$ cat src/rtl/add_pkg.sv
// rtl/add_pkg.sv - shared defaults for the pipelined adder.
package add_pkg;

  localparam int ADD_WIDTH   = 16;
  localparam int ADD_STAGE_W = 4;

endpackage

$ cat src/rtl/add_chunk.sv
// rtl/add_chunk.sv - W-bit combinational adder slice with carry in/out.
module add_chunk #(
  parameter int W = 4
) (
  input  logic [W-1:0] a,
  input  logic [W-1:0] b,
  input  logic         ci,
  output logic [W-1:0] s,
  output logic         co
);

  logic [W:0] total;

  assign total = {1'b0, a} + {1'b0, b} + {{W{1'b0}}, ci};
  assign s     = total[W-1:0];
  assign co    = total[W];

endmodule

$ cat src/rtl/add_pipe.sv
// rtl/add_pipe.sv - carry-pipelined adder, STAGE_W bits per stage, global stall on backpressure.
module add_pipe
  import add_pkg::*;
#(
  parameter int WIDTH   = ADD_WIDTH,
  parameter int STAGE_W = ADD_STAGE_W
) (
  input  logic             clk,
  input  logic             rst_n,
  input  logic             in_valid,
  output logic             in_ready,
  input  logic [WIDTH-1:0] ina,
  input  logic [WIDTH-1:0] inb,
  input  logic             cin,
  output logic             out_valid,
  input  logic             out_ready,
  output logic [WIDTH-1:0] sum,
  output logic             cout,
  output logic             ovf
);

  localparam int STAGES = WIDTH / STAGE_W;
  localparam int LAST   = STAGES - 1;

  if (STAGE_W <= 0 || WIDTH <= 0 || (WIDTH % STAGE_W) != 0) begin : g_bad_params
    $error("add_pipe: WIDTH must be a positive multiple of STAGE_W");
  end

  logic [STAGES-1:0] valid_q, valid_d;
  logic [STAGES-1:0] carry_q, carry_d;
  logic [WIDTH-1:0]  a_q   [STAGES];
  logic [WIDTH-1:0]  a_d   [STAGES];
  logic [WIDTH-1:0]  b_q   [STAGES];
  logic [WIDTH-1:0]  b_d   [STAGES];
  logic [WIDTH-1:0]  sum_q [STAGES];
  logic [WIDTH-1:0]  sum_d [STAGES];

  logic [STAGE_W-1:0] chunk_s  [STAGES];
  logic               chunk_co [STAGES];
  logic               advance;

  // Stage 0 adds straight from the ports; later stages add the slice carried in the previous register.
  for (genvar g = 0; g < STAGES; g++) begin : g_stage
    logic [STAGE_W-1:0] ca, cb;
    logic               cci;
    if (g == 0) begin : g_first
      assign ca  = ina[0 +: STAGE_W];
      assign cb  = inb[0 +: STAGE_W];
      assign cci = cin;
    end else begin : g_next
      assign ca  = a_q[g-1][g*STAGE_W +: STAGE_W];
      assign cb  = b_q[g-1][g*STAGE_W +: STAGE_W];
      assign cci = carry_q[g-1];
    end
    add_chunk #(.W(STAGE_W)) u_chunk (
      .a  (ca),
      .b  (cb),
      .ci (cci),
      .s  (chunk_s[g]),
      .co (chunk_co[g])
    );
  end

  always_comb begin
    advance = !valid_q[LAST] || out_ready;
    valid_d = valid_q;
    carry_d = carry_q;
    for (int i = 0; i < STAGES; i++) begin
      a_d[i]   = a_q[i];
      b_d[i]   = b_q[i];
      sum_d[i] = sum_q[i];
    end
    if (advance) begin
      valid_d[0]                = in_valid;
      a_d[0]                    = ina;
      b_d[0]                    = inb;
      sum_d[0]                  = '0;
      sum_d[0][0 +: STAGE_W]    = chunk_s[0];
      carry_d[0]                = chunk_co[0];
      for (int i = 1; i < STAGES; i++) begin
        valid_d[i]                   = valid_q[i-1];
        a_d[i]                       = a_q[i-1];
        b_d[i]                       = b_q[i-1];
        sum_d[i]                     = sum_q[i-1];
        sum_d[i][i*STAGE_W +: STAGE_W] = chunk_s[i];
        carry_d[i]                   = chunk_co[i];
      end
    end
  end

  always_ff @(posedge clk or negedge rst_n) begin
    if (!rst_n) begin
      valid_q <= '0;
      carry_q <= '0;
      for (int i = 0; i < STAGES; i++) begin
        a_q[i]   <= '0;
        b_q[i]   <= '0;
        sum_q[i] <= '0;
      end
    end else begin
      valid_q <= valid_d;
      carry_q <= carry_d;
      for (int i = 0; i < STAGES; i++) begin
        a_q[i]   <= a_d[i];
        b_q[i]   <= b_d[i];
        sum_q[i] <= sum_d[i];
      end
    end
  end

  // Overflow derives from the last stage's registered operands, so it holds whenever they do.
  assign in_ready  = advance;
  assign out_valid = valid_q[LAST];
  assign sum       = sum_q[LAST];
  assign cout      = carry_q[LAST];
  assign ovf       = (a_q[LAST][WIDTH-1] == b_q[LAST][WIDTH-1]) &&
                     (sum_q[LAST][WIDTH-1] != a_q[LAST][WIDTH-1]);

endmodule

$ cat config.mk
export PLATFORM = ihp-sg13g2
export DESIGN_NAME = add_pipe
export DESIGN_NICKNAME = d
export VERILOG_FILES = /design/src/rtl/add_pkg.sv /design/src/rtl/add_chunk.sv /design/src/rtl/add_pipe.sv
export SDC_FILE = /design/constraint.sdc
export NUM_CORES = 1
export LEC_CHECK = 0
export ABC_CLOCK_PERIOD_IN_PS = 900
export BUFFER_PORTS_ARGS = -buffer_cell sg13g2_buf_2
export CORE_ASPECT_RATIO = 0.75
export CORE_MARGIN = 20
export CORE_UTILIZATION = 53
export CTS_BUF_LIST = sg13g2_buf_8
export CTS_CLUSTER_DIAMETER = 50
export CTS_CLUSTER_SIZE = 7
export DETAILED_ROUTE_END_ITERATION = 10
export PLACE_DENSITY = 0.87
export RECOVER_POWER = 50
export REMOVE_ABC_BUFFERS = 1
export SLEW_MARGIN = 0
export SYNTH_ARGS = -nofsm -noshare
export SYNTH_HDL_FRONTEND = slang
export SYNTH_SLANG_ARGS = --single-unit
$ cat constraint.sdc
create_clock -name clk -period 0.9 [get_ports clk]
set_input_delay 0.135 -clock clk [delete_from_list [all_inputs] [get_ports clk]]
set_output_delay 0.135 -clock clk [all_outputs]
set_load 0.05 [all_outputs]
== Word level (Yosys, flattened, before mapping) ==
Cells that the tools add are included.

* Input bits: 37
* Register bits: 176

* Reductions and logical operators: 3
* Add/sub/neg operators: 8
* Equality and inequality tests: 2

{| class="wikitable"
|+ Operators with widths
! cell !! number
|-
| $add 4x4->5 || 4
|-
| $add 5x1->5 || 4
|-
| $eq 1x1->1 || 1
|-
| $logic_and 1x1->1 || 1
|-
| $logic_not 1->1 || 1
|-
| $logic_or 1x1->1 || 1
|-
| $ne 1x1->1 || 1
|}

== Logic depth before layout (Yosys ltp) ==
Gate-level depths: netlist of run 1.

* Word-level depth: 2
* Mapped depth: 7
* Depth with buffers taken out: 6

== Hierarchy ==
Synthesis of run 1 repeated with hierarchy kept, for this count alone.

* Cells, all modules: 311
* Area total of the unflattened synthesis: 7897.9 sq um

{| class="wikitable"
|+ Modules (own cells, without submodules)
! module !! cells each !! area each (sq um) !! times used
|-
| add_pipe || 227 || 6925.6 || 1
|-
| add_chunk || 21 || 243.1 || 4
|}

== Worst setup path after synthesis of run 1 ==
Ideal clock, no wire load.

* Path type: flip-flop to flip-flop
* Start: register valid_q[3]
* End: register a_q[42] (netlist bit)
* Slack: -0.182 ns
* Clock period less this slack: 1.082 ns
* Data required time: 0.775 ns
* Setup time: 0.125 ns
* Cell stages (with the launch flop): 7
* Data arrival time: 0.957 ns
* Buffers on the path: 2
* Cells stage by stage: dfrbpq_1 nor2b_2 inv_4 buf_8 buf_2 nand2_1 o21ai_1

* Longest elaborated chain between the ends: 2

{| class="wikitable"
|+ RTL lines
! element !! RTL line !! text
|-
| from (decl) || add_pipe.sv:29 || <nowiki>logic [STAGES-1:0] valid_q, valid_d;</nowiki>
|-
| from (signal assigned) || add_pipe.sv:101 || <nowiki>valid_q <= valid_d;</nowiki>
|-
| $logic_not 1->1 || add_pipe.sv:65 || <nowiki>advance = !valid_q[LAST] || out_ready;</nowiki>
|-
| $logic_or 1x1->1 || add_pipe.sv:65 ||
|-
| named net in_ready || add_pipe.sv:11 || <nowiki>output logic in_ready,</nowiki>
|-
| to (signal, indexed assignment) || add_pipe.sv:104 || <nowiki>a_q[i] <= a_d[i];</nowiki>
|-
| to (decl) || add_pipe.sv:31 || <nowiki>logic [WIDTH-1:0] a_q [STAGES];</nowiki>
|}

The timed path passes the listed nets, and every way through them passes these cells.
A chain may end at the register's enable or synchronous reset.

== Final worst setup path of run 1 ==
* Start: register carry_q[2]
* End: register carry_q[3]

* Longest elaborated chain between the ends: 1

{| class="wikitable"
|+ RTL lines
! element !! RTL line !! text
|-
| from (decl) || add_pipe.sv:30 || <nowiki>logic [STAGES-1:0] carry_q, carry_d;</nowiki>
|-
| from (signal assigned) || add_pipe.sv:102 || <nowiki>carry_q <= carry_d;</nowiki>
|-
| $add 5x1->5 || add_chunk.sv:14 || <nowiki>assign total = {1'b0, a} + {1'b0, b} + {{W{1'b0}}, ci};</nowiki>
|}

Every way passes these cells.

==> impl_metrics.toml, run 1 <==
[yosys]
synth.distinct_cells = 30
yosys_warnings = 1
synth_cells = 366
ys_seq_area_frac = 0.5889
avgSynthCellArea_um2 = 22.27
synth-seq-cells = 98
netlist_area_mm2 = 0.008152

[timing]
clock-skew-final_ps = 3.928
timing.hold.ws_ps = 66.29
slew_viol_final = 0
finalCritPeriodShare = 1.162
rsz0062_at_grt = "yes"
worstMarginPinSlew_ps = 233.1
drv_fanout = 1
hold_viol = 0
period_needed_ps = 1046
max_freq_ghz = 0.9560
finalSetupViolations = 70
slew_headroom = 0.9070
setup_slack_ps = -146.0

[layout]
stdcell_area_mm2 = 0.01035
nets = 538
post-route-util = 0.7087
syn_to_final_growth_pct = 26.91
diodes = 0
drive_gt1_frac = 0.2749
fill_cells = 541

[detailed_routing]
drt-vias-per-instance = 6.419
drt_iter0_markers = 259
wire_per_inst_um = 30.57
wl_mm = 15.68
drc_errors = 0
ant_nets = 0
firstDrtPassIters = 4
vias = 3293

[worst_setup_path]
setup.worst_path.start_class = "flop"
path_buf_inv = 1
crit_slowest_cell = "dfrbpq_2"
critical-path-max-stage-delay_ps = 200
worstPathArrival_ps = 1150
rrSetupSlack_ps = -150
crit_path_end_kind = "flop"
crit_path_cell_trace = "a21oi_2, nor3_2, buf_1, o21ai_1, a221oi_1, nand3b_1"
crit_type = "reg -> reg"
cp_max_fo = 4
required_ps = 1010
cp_top_family = "compound AO/OA/AOI/OAI gates"

[clock_network]
cts_tree = "built"
htreeDepth = 4
ctsHoldBuffers = 0
cts_buffers = 17
cts-root-buf = "buf_8"
clk_pin_slew_worst_paths_ps = 30
insertion_delay_ps = 230
clock-sinks = 98
clock_path_buffers = 2

[power]
vdd_drop_max_mv = 18.72
power_leakage_nw = 375.1
power_density_mw_per_mm2 = 1756
power_mw = 18.17

[global_route]
grt_util_all_layers = 0.07244
antenna_found_initial = 0
grt_pass1_wl_mm = 22.04
grt_pass1_vias = 3267
overflow = 0
grt_max_degree = 17

[place]
dpl_cell_area_mm2 = 0.009103
routabilityCongestion = 0.4914
post-place-ws_ps = -85.37
dp_hpwl_mm = 9.600
numPortBuffers = 56

[die]
initial_utilization = 0.5584
die_h_um = 147.4
coreArea_mm2 = 0.01460
dieArea_mm2 = 0.02701
die-width_um = 183.2
io_pins = 57
fp-row-count = 27
tap_cells = 0

[outcome]
violations = "max-fanout violations, negative setup slack"
outcome = "finished, violations left"

[job]
cap_violations = 0

[hold_path]
hp-class = "in -> reg"
[synthesized netlist by cell type, drive strengths merged]
cell | number | area [µm²]
nor2 | 18 | 130.6
nand2b | 3 | 27.22
dfrbpq | 98 | 4801
xor2 | 13 | 188.7
o21ai | 26 | 235.9
inv | 7 | 43.55
nand3 | 6 | 54.43
a22oi | 3 | 32.55
a21o | 3 | 38.10
nand2 | 33 | 239.5
nor3 | 3 | 34.47
nor2b | 2 | 21.77
buf | 30 | 361.1
or4 | 2 | 29.03
and4 | 3 | 43.55
nand3b | 2 | 25.40
xnor2 | 15 | 217.7
mux2 | 75 | 1361
a21oi | 17 | 181.4
nand4 | 2 | 21.77
a221oi | 2 | 29.03
or3 | 2 | 25.40
or2 | 1 | 9.072
[layout by cell type (no fill, tap or decap), types with 2 or more instances in the layout]
master    Yosys  final
nand2_2       0      9
nand2_1      33     24
or4_1         2      2
inv_2         0      2
mux2_1       75     75
nor3_2        1      2
buf_2         4     61
nand3_1       6      6
or3_1         2      2
a221oi_1      2      2
dfrbpq_2      0      7
o21ai_1      26     26
xor2_1       13     13
buf_8         7     29
a21oi_2       5      6
buf_16        0     16
buf_1        16     53
and4_1        3      3
xnor2_1      15     15
nor2_1       18     15
a21oi_1      12     11
buf_4         3      4
nand2b_1      3      3
a21o_1        3      3
nor2_2        0      3
nand3b_1      2      2
inv_1         6     18
a22oi_1       3      3
nand4_1       2      2
dfrbpq_1     98     91
[cell families after synthesis]
family / synth area share
AO/OA/AOI/OAI: 0.06342
XOR/XNOR: 0.04986
buffers and inverters: 0.04963
flip-flops: 0.5889
multiplexers: 0.1669
AND/OR/NAND/NOR: 0.08124
[layer usage]
metal | routed length (µm) | share of wire | GRT usage | up-vias
Metal1 | - | - | - | 1622
Metal2 | 8780 | 0.56 | 0.2004 | 1547
Metal3 | 6012 | 0.38 | 0.1000 | 120
Metal4 | 877 | 0.056 | 0.002018 | 4
Metal5 | 11 | 0.00070 | 0 | -
[flip-flops by register name, summed over array words and instances (netlist names)]
register and count:
carry_q 4, sum_q 24, a_q 25, valid_q 4, sum 16, b_q 25
[worst reg2reg max path: cells and delay by family, from the launching register on]
kind	cells	stage delay [ps]
AO/OA/AOI/OAI	3	310
AND/OR/NAND/NOR	2	280
flip-flops	1	200
buffers and inverters	1	130
[power breakdown]
part | internal, mW | total [mW] | switching, mW
logic | 3.34 | 6.40 | 3.06
clock network | 1.42 | 2.53 | 1.11
registers | 8.43 | 9.24 | 0.810
[per-stage QoR]
| step | cells | setup TNS [ps] |
|---|---|---|
| 6_report | 513 | -4178 |
| 5_1_grt | 513 | -6841 |
| 4_1_cts | 505 | -1835 |
| 3_5_place_dp | 468 | -876.5 |
| 3_3_place_gp | 468 | -101.0 |
| 2_1_floorplan | 336 | -113110 |
[layout make-up]
| class | count | area [µm²] | area share |
|---|---|---|---|
| flip-flops and latches | 98 | 4814 | 0.4653 |
| multi-input cells | 231 | 3003 | 0.2902 |
| repair buffers | 146 | 2005 | 0.1938 |
| clock buffers | 17 | 401.0 | 0.03876 |
| clock inverters | 14 | 76.20 | 0.007366 |
| inverters | 7 | 47.17 | 0.004560 |
[worst paths after layout]
path / from / endpoint / cells after the start
setup / recovery: carry_q[2]$_DFFE_PN0P_ / carry_q[3]$_DFFE_PN0P_ / 6
hold / removal: ina[6] / a_q[54]$_DFFE_PN0P_ / 3
setup reg to reg: carry_q[2]$_DFFE_PN0P_ / carry_q[3]$_DFFE_PN0P_ / 6
hold reg to reg: sum[13]$_DFFE_PN0P_ / sum[13]$_DFFE_PN0P_ / 2
max in group asynchronous: rst_n / sum_q[36]$_DFFE_PN0P_ / 3
min in group asynchronous: rst_n / b_q[60]$_DFFE_PN0P_ / 1
[what timing repair did]
action                     4_1_cts  5_1_grt
setup endpoints to repair       63       88
gates resized for setup         37       43
pin swaps                        6        9
setup buffers                    6        8
No activity file was read; power rests on OpenSTA's default activity.
==> run 2, diff against run 1 <==
Settings changed: CORE_UTILIZATION 53 to 35, HOLD_SLACK_MARGIN from default to 0.12, PLACE_DENSITY 0.87 to 0.64.
==> impl_metrics.toml, run 2 (synthesis gave the netlist of run 1 again) <==
[detailed_routing]
vias = 3117
wl_metal2_mm = 7.437
drt-vias-per-instance = 5.688
drc_errors = 0
metal4WireLength_um = 144
metal3_length_mm = 6.099
ant_nets = 0
drt_iter0_markers = 80
firstDrtPassIters = 4
wl_mm = 13.68
wire_per_inst_um = 24.97

[layout]
final_common_cell = "dfrbpq_1"
post-route-util = 0.4773
mostFrequentLayoutCells = "dfrbpq_1 (88), mux2_1 (75), buf_1 (65), buf_2 (58), buf_8 (31)"
diodes = 0
top_regs = "a_q: 25 flops, b_q: 25 flops, sum_q: 24 flops"
final_cell_count_no_fill = 548
multi_input_area_mm2 = 0.002990
drive_gt1_frac = 0.2555
fill_cells = 1261
nets = 573
syn_to_final_growth_pct = 32.21
seq_area_mm2 = 0.004819
stdcell_area_mm2 = 0.01078

[die]
fp-row-count = 34
die-width_um = 216.2
io_pins = 57
tap_cells = 0
die_h_um = 172.2
initial_utilization = 0.3611
dieArea_mm2 = 0.03723
coreArea_mm2 = 0.02258

[clock_network]
cts-root-buf = "buf_8"
cts_tree = "built"
insertion_delay_ps = 230
clk_pin_slew_worst_paths_ps = 30
clock-sinks = 98
cts_buffers = 17
clock_path_buffers = 2
htreeDepth = 4

[global_route]
grt_util_all_layers = 0.04868
antenna_found_initial = 0
grt_pass1_wl_mm = 20.99
grt_max_degree = 17
grt_pass1_vias = 3384
overflow = 0

[timing]
rsz0062_at_grt = "yes"
slew_headroom = 0.9018
setup_slack_ps = -92.11
timing.hold.ws_ps = 144.4
slew_viol_final = 0
max_freq_ghz = 1.008
hold_viol = 0
worstMarginPinSlew_ps = 246.1
period_needed_ps = 992.1
drv_fanout = 1
clock-skew-final_ps = 3.759
finalCritPeriodShare = 1.102
finalSetupViolations = 63

[outcome]
outcome = "finished, violations left"
violations = "max-fanout violations, negative setup slack"

[power]
power_leakage_nw = 831.2
p_clk_frac = 0.143
internal_power_mw = 13.23
p_sw_frac = 0.2571
vdd_drop_max_mv = 18.75
seqPwrFrac = 0.512
power_density_mw_per_mm2 = 1652
switchingPower_mw = 4.578
comb_power_share = 0.345

[place]
numPortBuffers = 56
dpl_cell_area_mm2 = 0.009184
placed_cells = 472
routabilityCongestion = 0.4871
dp_hpwl_mm = 9.847
post-place-ws_ps = -72.12

[worst_setup_path]
required_ps = 1010
setup.worst_path.start_class = "flop"
worstPathArrival_ps = 1100
cp_max_fo = 4
crit_type = "reg -> reg"
crit_path_end_kind = "flop"

[job]
cap_violations = 0

[hold_path]
hp-class = "in -> reg"
run 2: cell count changes in the layout (fill, tap and decap cells not counted), moves of 3 or more:
cell / before / now
buf_1: 53 / 65
buf_2: 61 / 58
dfrbpq_1: 91 / 88
dfrbpq_2: 7 / 10
dlygate4sd3_1: 0 / 25
run 2: per-layer routing:
metal,GRT usage,part of all wire,up-vias
Metal1,-,-,1690
Metal2,0.1179,0.54,1398
Metal3,0.08126,0.45,27
Metal4,0.0003695,0.011,2
Metal5,0,0.000073,-
run 2: cell type report:
type,count,share of cell area
inverter,7,0.004377
timing repair buffer,181,0.2268
clock inverter,14,0.007071
sequential,98,0.4471
clock buffer,17,0.03721
multi-input combinational,231,0.2774
run 2: per-stage QoR:
stage	power [mW]	setup TNS (ps)
floorplan	12.54	-113110
global placement	14.18	-172.5
detailed placement	14.34	-916.6
CTS	17.30	-1337
global route	18.69	-5076
finish	17.81	-1906
run 2: path summary, 6_finish.rpt:
path | start | end | slack [ps] | cells past startpoint
max reg2reg | valid_q[3]$_DFFE_PN0P_ | sum_q[39]$_DFFE_PN0P_ | -90 | 7
max in group asynchronous | rst_n | sum[4]$_DFFE_PN0P_ | 110 | 4
min | ina[3] | carry_q[0]$_DFFE_PN0P_ | 140 | 3
min reg2reg | sum[12]$_DFFE_PN0P_ | sum[12]$_DFFE_PN0P_ | 280 | 2
min in group asynchronous | rst_n | b_q[43]$_DFFE_PN0P_ | 310 | 2
max | valid_q[3]$_DFFE_PN0P_ | sum_q[39]$_DFFE_PN0P_ | -90 | 7
run 2: timing repair:
item                                    CTS  global route
setup buffers                            10            11
hold buffers                             25             0
pin swaps                                10            13
endpoints found under the setup margin   47            76
endpoints found under the hold margin    25             0
gates resized for setup                  30            48
run 2: power by group through the flow:
| stage | sequential [mW] | clock (mW) | combinational [mW] |
|---|---|---|---|
| after global routing | 9.28 | 2.77 | 6.64 |
| after global placement | 9.09 | 0 | 5.09 |
| after floorplan | 9.70 | 0 | 2.83 |
| final | 9.11 | 2.55 | 6.14 |
| after CTS | 9.10 | 2.61 | 5.58 |
| after detailed placement | 9.13 | 0 | 5.21 |
run 2: critical path: stages (launching register included):
cell and delay, ps:
dfrbpq_1 180, nor2b_2 150, inv_4 90, buf_16 100, buf_4 80, nand2_1 40, mux2_1 90, and4_1 140
==> run 3, diff against run 2 <==
--- a/config.mk
+++ b/config.mk
@@ -23,2 +23,3 @@
 export SYNTH_HDL_FRONTEND = slang
+export SYNTH_HIERARCHICAL = 1
 export SYNTH_SLANG_ARGS = --single-unit
==> constraint.sdc (replaced) <==
create_clock -name clk -period 0.9 [get_ports clk]
set_input_delay 0.18 -clock clk [delete_from_list [all_inputs] [get_ports clk]]
set_output_delay 0.18 -clock clk [all_outputs]
set_load 0.05 [all_outputs]
==> impl_metrics.toml, run 3 <==
[outcome]
outcome = "finished, violations left"
violations = "max-fanout violations, negative setup slack"

[worst_setup_path]
crit_path_end_kind = "output pin"
cp_max_fo = 3
setup.worst_path.start_class = "flop"
rrSetupSlack_ps = 30
required_ps = 720
reg2reg_depth = 6
reg2reg_from = "carry_q[0]$_DFFE_PN0P_"
reg2reg_to = "sum_q[39]$_DFFE_PN0P_"
worstPathArrival_ps = 740
crit_type = "reg -> out"

[hold_path]
holdPathStages = 2
min_to = "b_q[52]$_DFFE_PN0P_"
hp-class = "in -> reg"
min_from = "inb[4]"

[place]
placed_cells = 406
dp_hpwl_mm = 8.538
numPortBuffers = 56
dpl_cell_area_mm2 = 0.008754
post-place-ws_ps = -93.35
routabilityCongestion = 0.4911

[timing]
finalSetupViolations = 1
max_freq_ghz = 1.092
finalCritPeriodShare = 1.017
slew_viol_final = 0
period_needed_ps = 915.4
setup_slack_ps = -15.41
slew_headroom = 0.9045
worstMarginPinSlew_ps = 239.4
clock-skew-final_ps = 3.012
drv_fanout = 1
timing.hold.ws_ps = 139.2
rsz0062_at_grt = "yes"
hold_viol = 0

[clock_network]
insertion_delay_ps = 230
clock-sinks = 98
cts_tree = "built"
cts-root-buf = "buf_8"
clock_path_buffers = 2
cts_buffers = 17
clk_pin_slew_worst_paths_ps = 30
htreeDepth = 4

[yosys]
synth.most_common_cell = "dfrbpq_1"
synth_top_area_cell = "dfrbpq_1"
ys_seq_area_frac = 0.6079
synth_flop_cell = "dfrbpq_1"
synth-seq-cells = 98
synth.distinct_cells = 20
avgSynthCellArea_um2 = 25.40
netlist_area_mm2 = 0.007898
yosys_warnings = 7
post-synth-top-area-fraction = 0.6079
synth_top_cells_by_area = "dfrbpq_1 (61%), mux2_1 (22%), xnor2_1 (4.4%)"
synth_common_cells = "dfrbpq_1 (98), mux2_1 (97), xnor2_1 (24)"
synth_cells = 311

[layout]
stdcell_area_mm2 = 0.009497
mostFrequentLayoutCells = "mux2_1 (97), dfrbpq_1 (83), buf_1 (57), buf_2 (57), buf_8 (26)"
nets = 477
final_cell_count_no_fill = 452
diodes = 0
syn_to_final_growth_pct = 20.24
fill_cells = 1252
top_regs = "a_q: 25 flops, b_q: 25 flops, sum_q: 24 flops"
final_common_cell = "mux2_1"
drive_gt1_frac = 0.2699

[detailed_routing]
wl_mm = 11.24
firstDrtPassIters = 4
drt_iter0_markers = 56
drt-vias-per-instance = 5.513
vias = 2492
wire_per_inst_um = 24.87
drc_errors = 0
ant_nets = 0

[job]
cap_violations = 0

[global_route]
grt_max_degree = 17
grt_pass1_wl_mm = 17.87
antenna_found_initial = 0
grt_pass1_vias = 2811
overflow = 0
grt_util_all_layers = 0.04400

[die]
initial_utilization = 0.3654
die_h_um = 170.1
tap_cells = 0
io_pins = 57
dieArea_mm2 = 0.03631
fp-row-count = 33
die-width_um = 213.5
coreArea_mm2 = 0.02161

[power]
vdd_drop_max_mv = 12.32
power_density_mw_per_mm2 = 1756
power_leakage_nw = 827.8
[run 3: changes by cell type after synthesis, sizes merged, moves of 3 or more]
cell,change
xor2,-5
or2,+3
o21ai,-21
nand3,-6
buf,-3
inv,-3
and4,-3
xnor2,+9
nand2,-29
a21o,-3
mux2,+22
a21oi,-5
[run 3: report_power, final]
part / switching [mW] / internal (mW)
clock: 1.08 / 1.42
combinational: 2.13 / 2.78
sequential: 0.768 / 8.50
[run 3: how the worst max path moves through the flow]
stage / startpoint / end / slack [ps] / cells past startpoint
floorplan: valid_q[3]$_DFFE_PN0P_ / a_q[15]$_DFFE_PN0P_ / -2290 / 2
global placement: out_ready / sum[0]$_DFFE_PN0P_ / -60 / 5
detailed placement: out_ready / sum[2]$_DFFE_PN0P_ / -90 / 5
CTS: b_q[15]$_DFFE_PN0P_ / ovf / -50 / 3
global route: b_q[15]$_DFFE_PN0P_ / ovf / -60 / 3
finish: b_q[15]$_DFFE_PN0P_ / ovf / -20 / 3
[run 3: metal layers]
metal / global-route usage / vias up / wire length, µm
Metal5: 0 / - / 0
Metal4: 0.0004946 / 0 / 51
Metal3: 0.07635 / 6 / 5206
Metal2: 0.1019 / 1074 / 5984
Metal1: - / 1412 / -
[run 3: cell type report]
class / instances / area (µm²) / area share
multi-input cells: 182 / 2776 / 0.2923
clock inverters: 14 / 76.20 / 0.008024
flip-flops and latches: 98 / 4828 / 0.5084
repair buffers: 137 / 1393 / 0.1467
inverters: 4 / 21.77 / 0.002293
clock buffers: 17 / 401.0 / 0.04222
[run 3: critical path, stage by stage (launching register included)]
cell	delay [ps]
dfrbpq_2	190
nand2b_1	80
o21ai_1	90
buf_4	150
[run 3: what timing repair did]
action | in CTS | in global routing
setup endpoints to repair | 31 | 31
setup buffers | 3 | 3
pin swaps | 2 | 8
hold buffers | 3 | 6
gates resized for setup | 19 | 18
endpoints found under the hold margin | 3 | 6
[run 3: per-stage QoR]
step / TNS [ps] / power, mW / util
global route: -154.4 / 17.48 / 0.4394
finish: -15.41 / 16.67 / 0.4394
detailed placement: -4040 / 14.01 / 0.4050
CTS: -68.70 / 16.74 / 0.4346
floorplan: -226510 / 11.93 / -
global placement: -1898 / 13.89 / 0.4050
[run 3: logic make-up after synthesis]
family / synth area share
AOI/OAI and AO/OA: 0.02778
muxes: 0.2228
DFF: 0.6079
xor gates and xnor gates: 0.05881
and+or+nand+nor: 0.03997
buffers and inverters: 0.04273
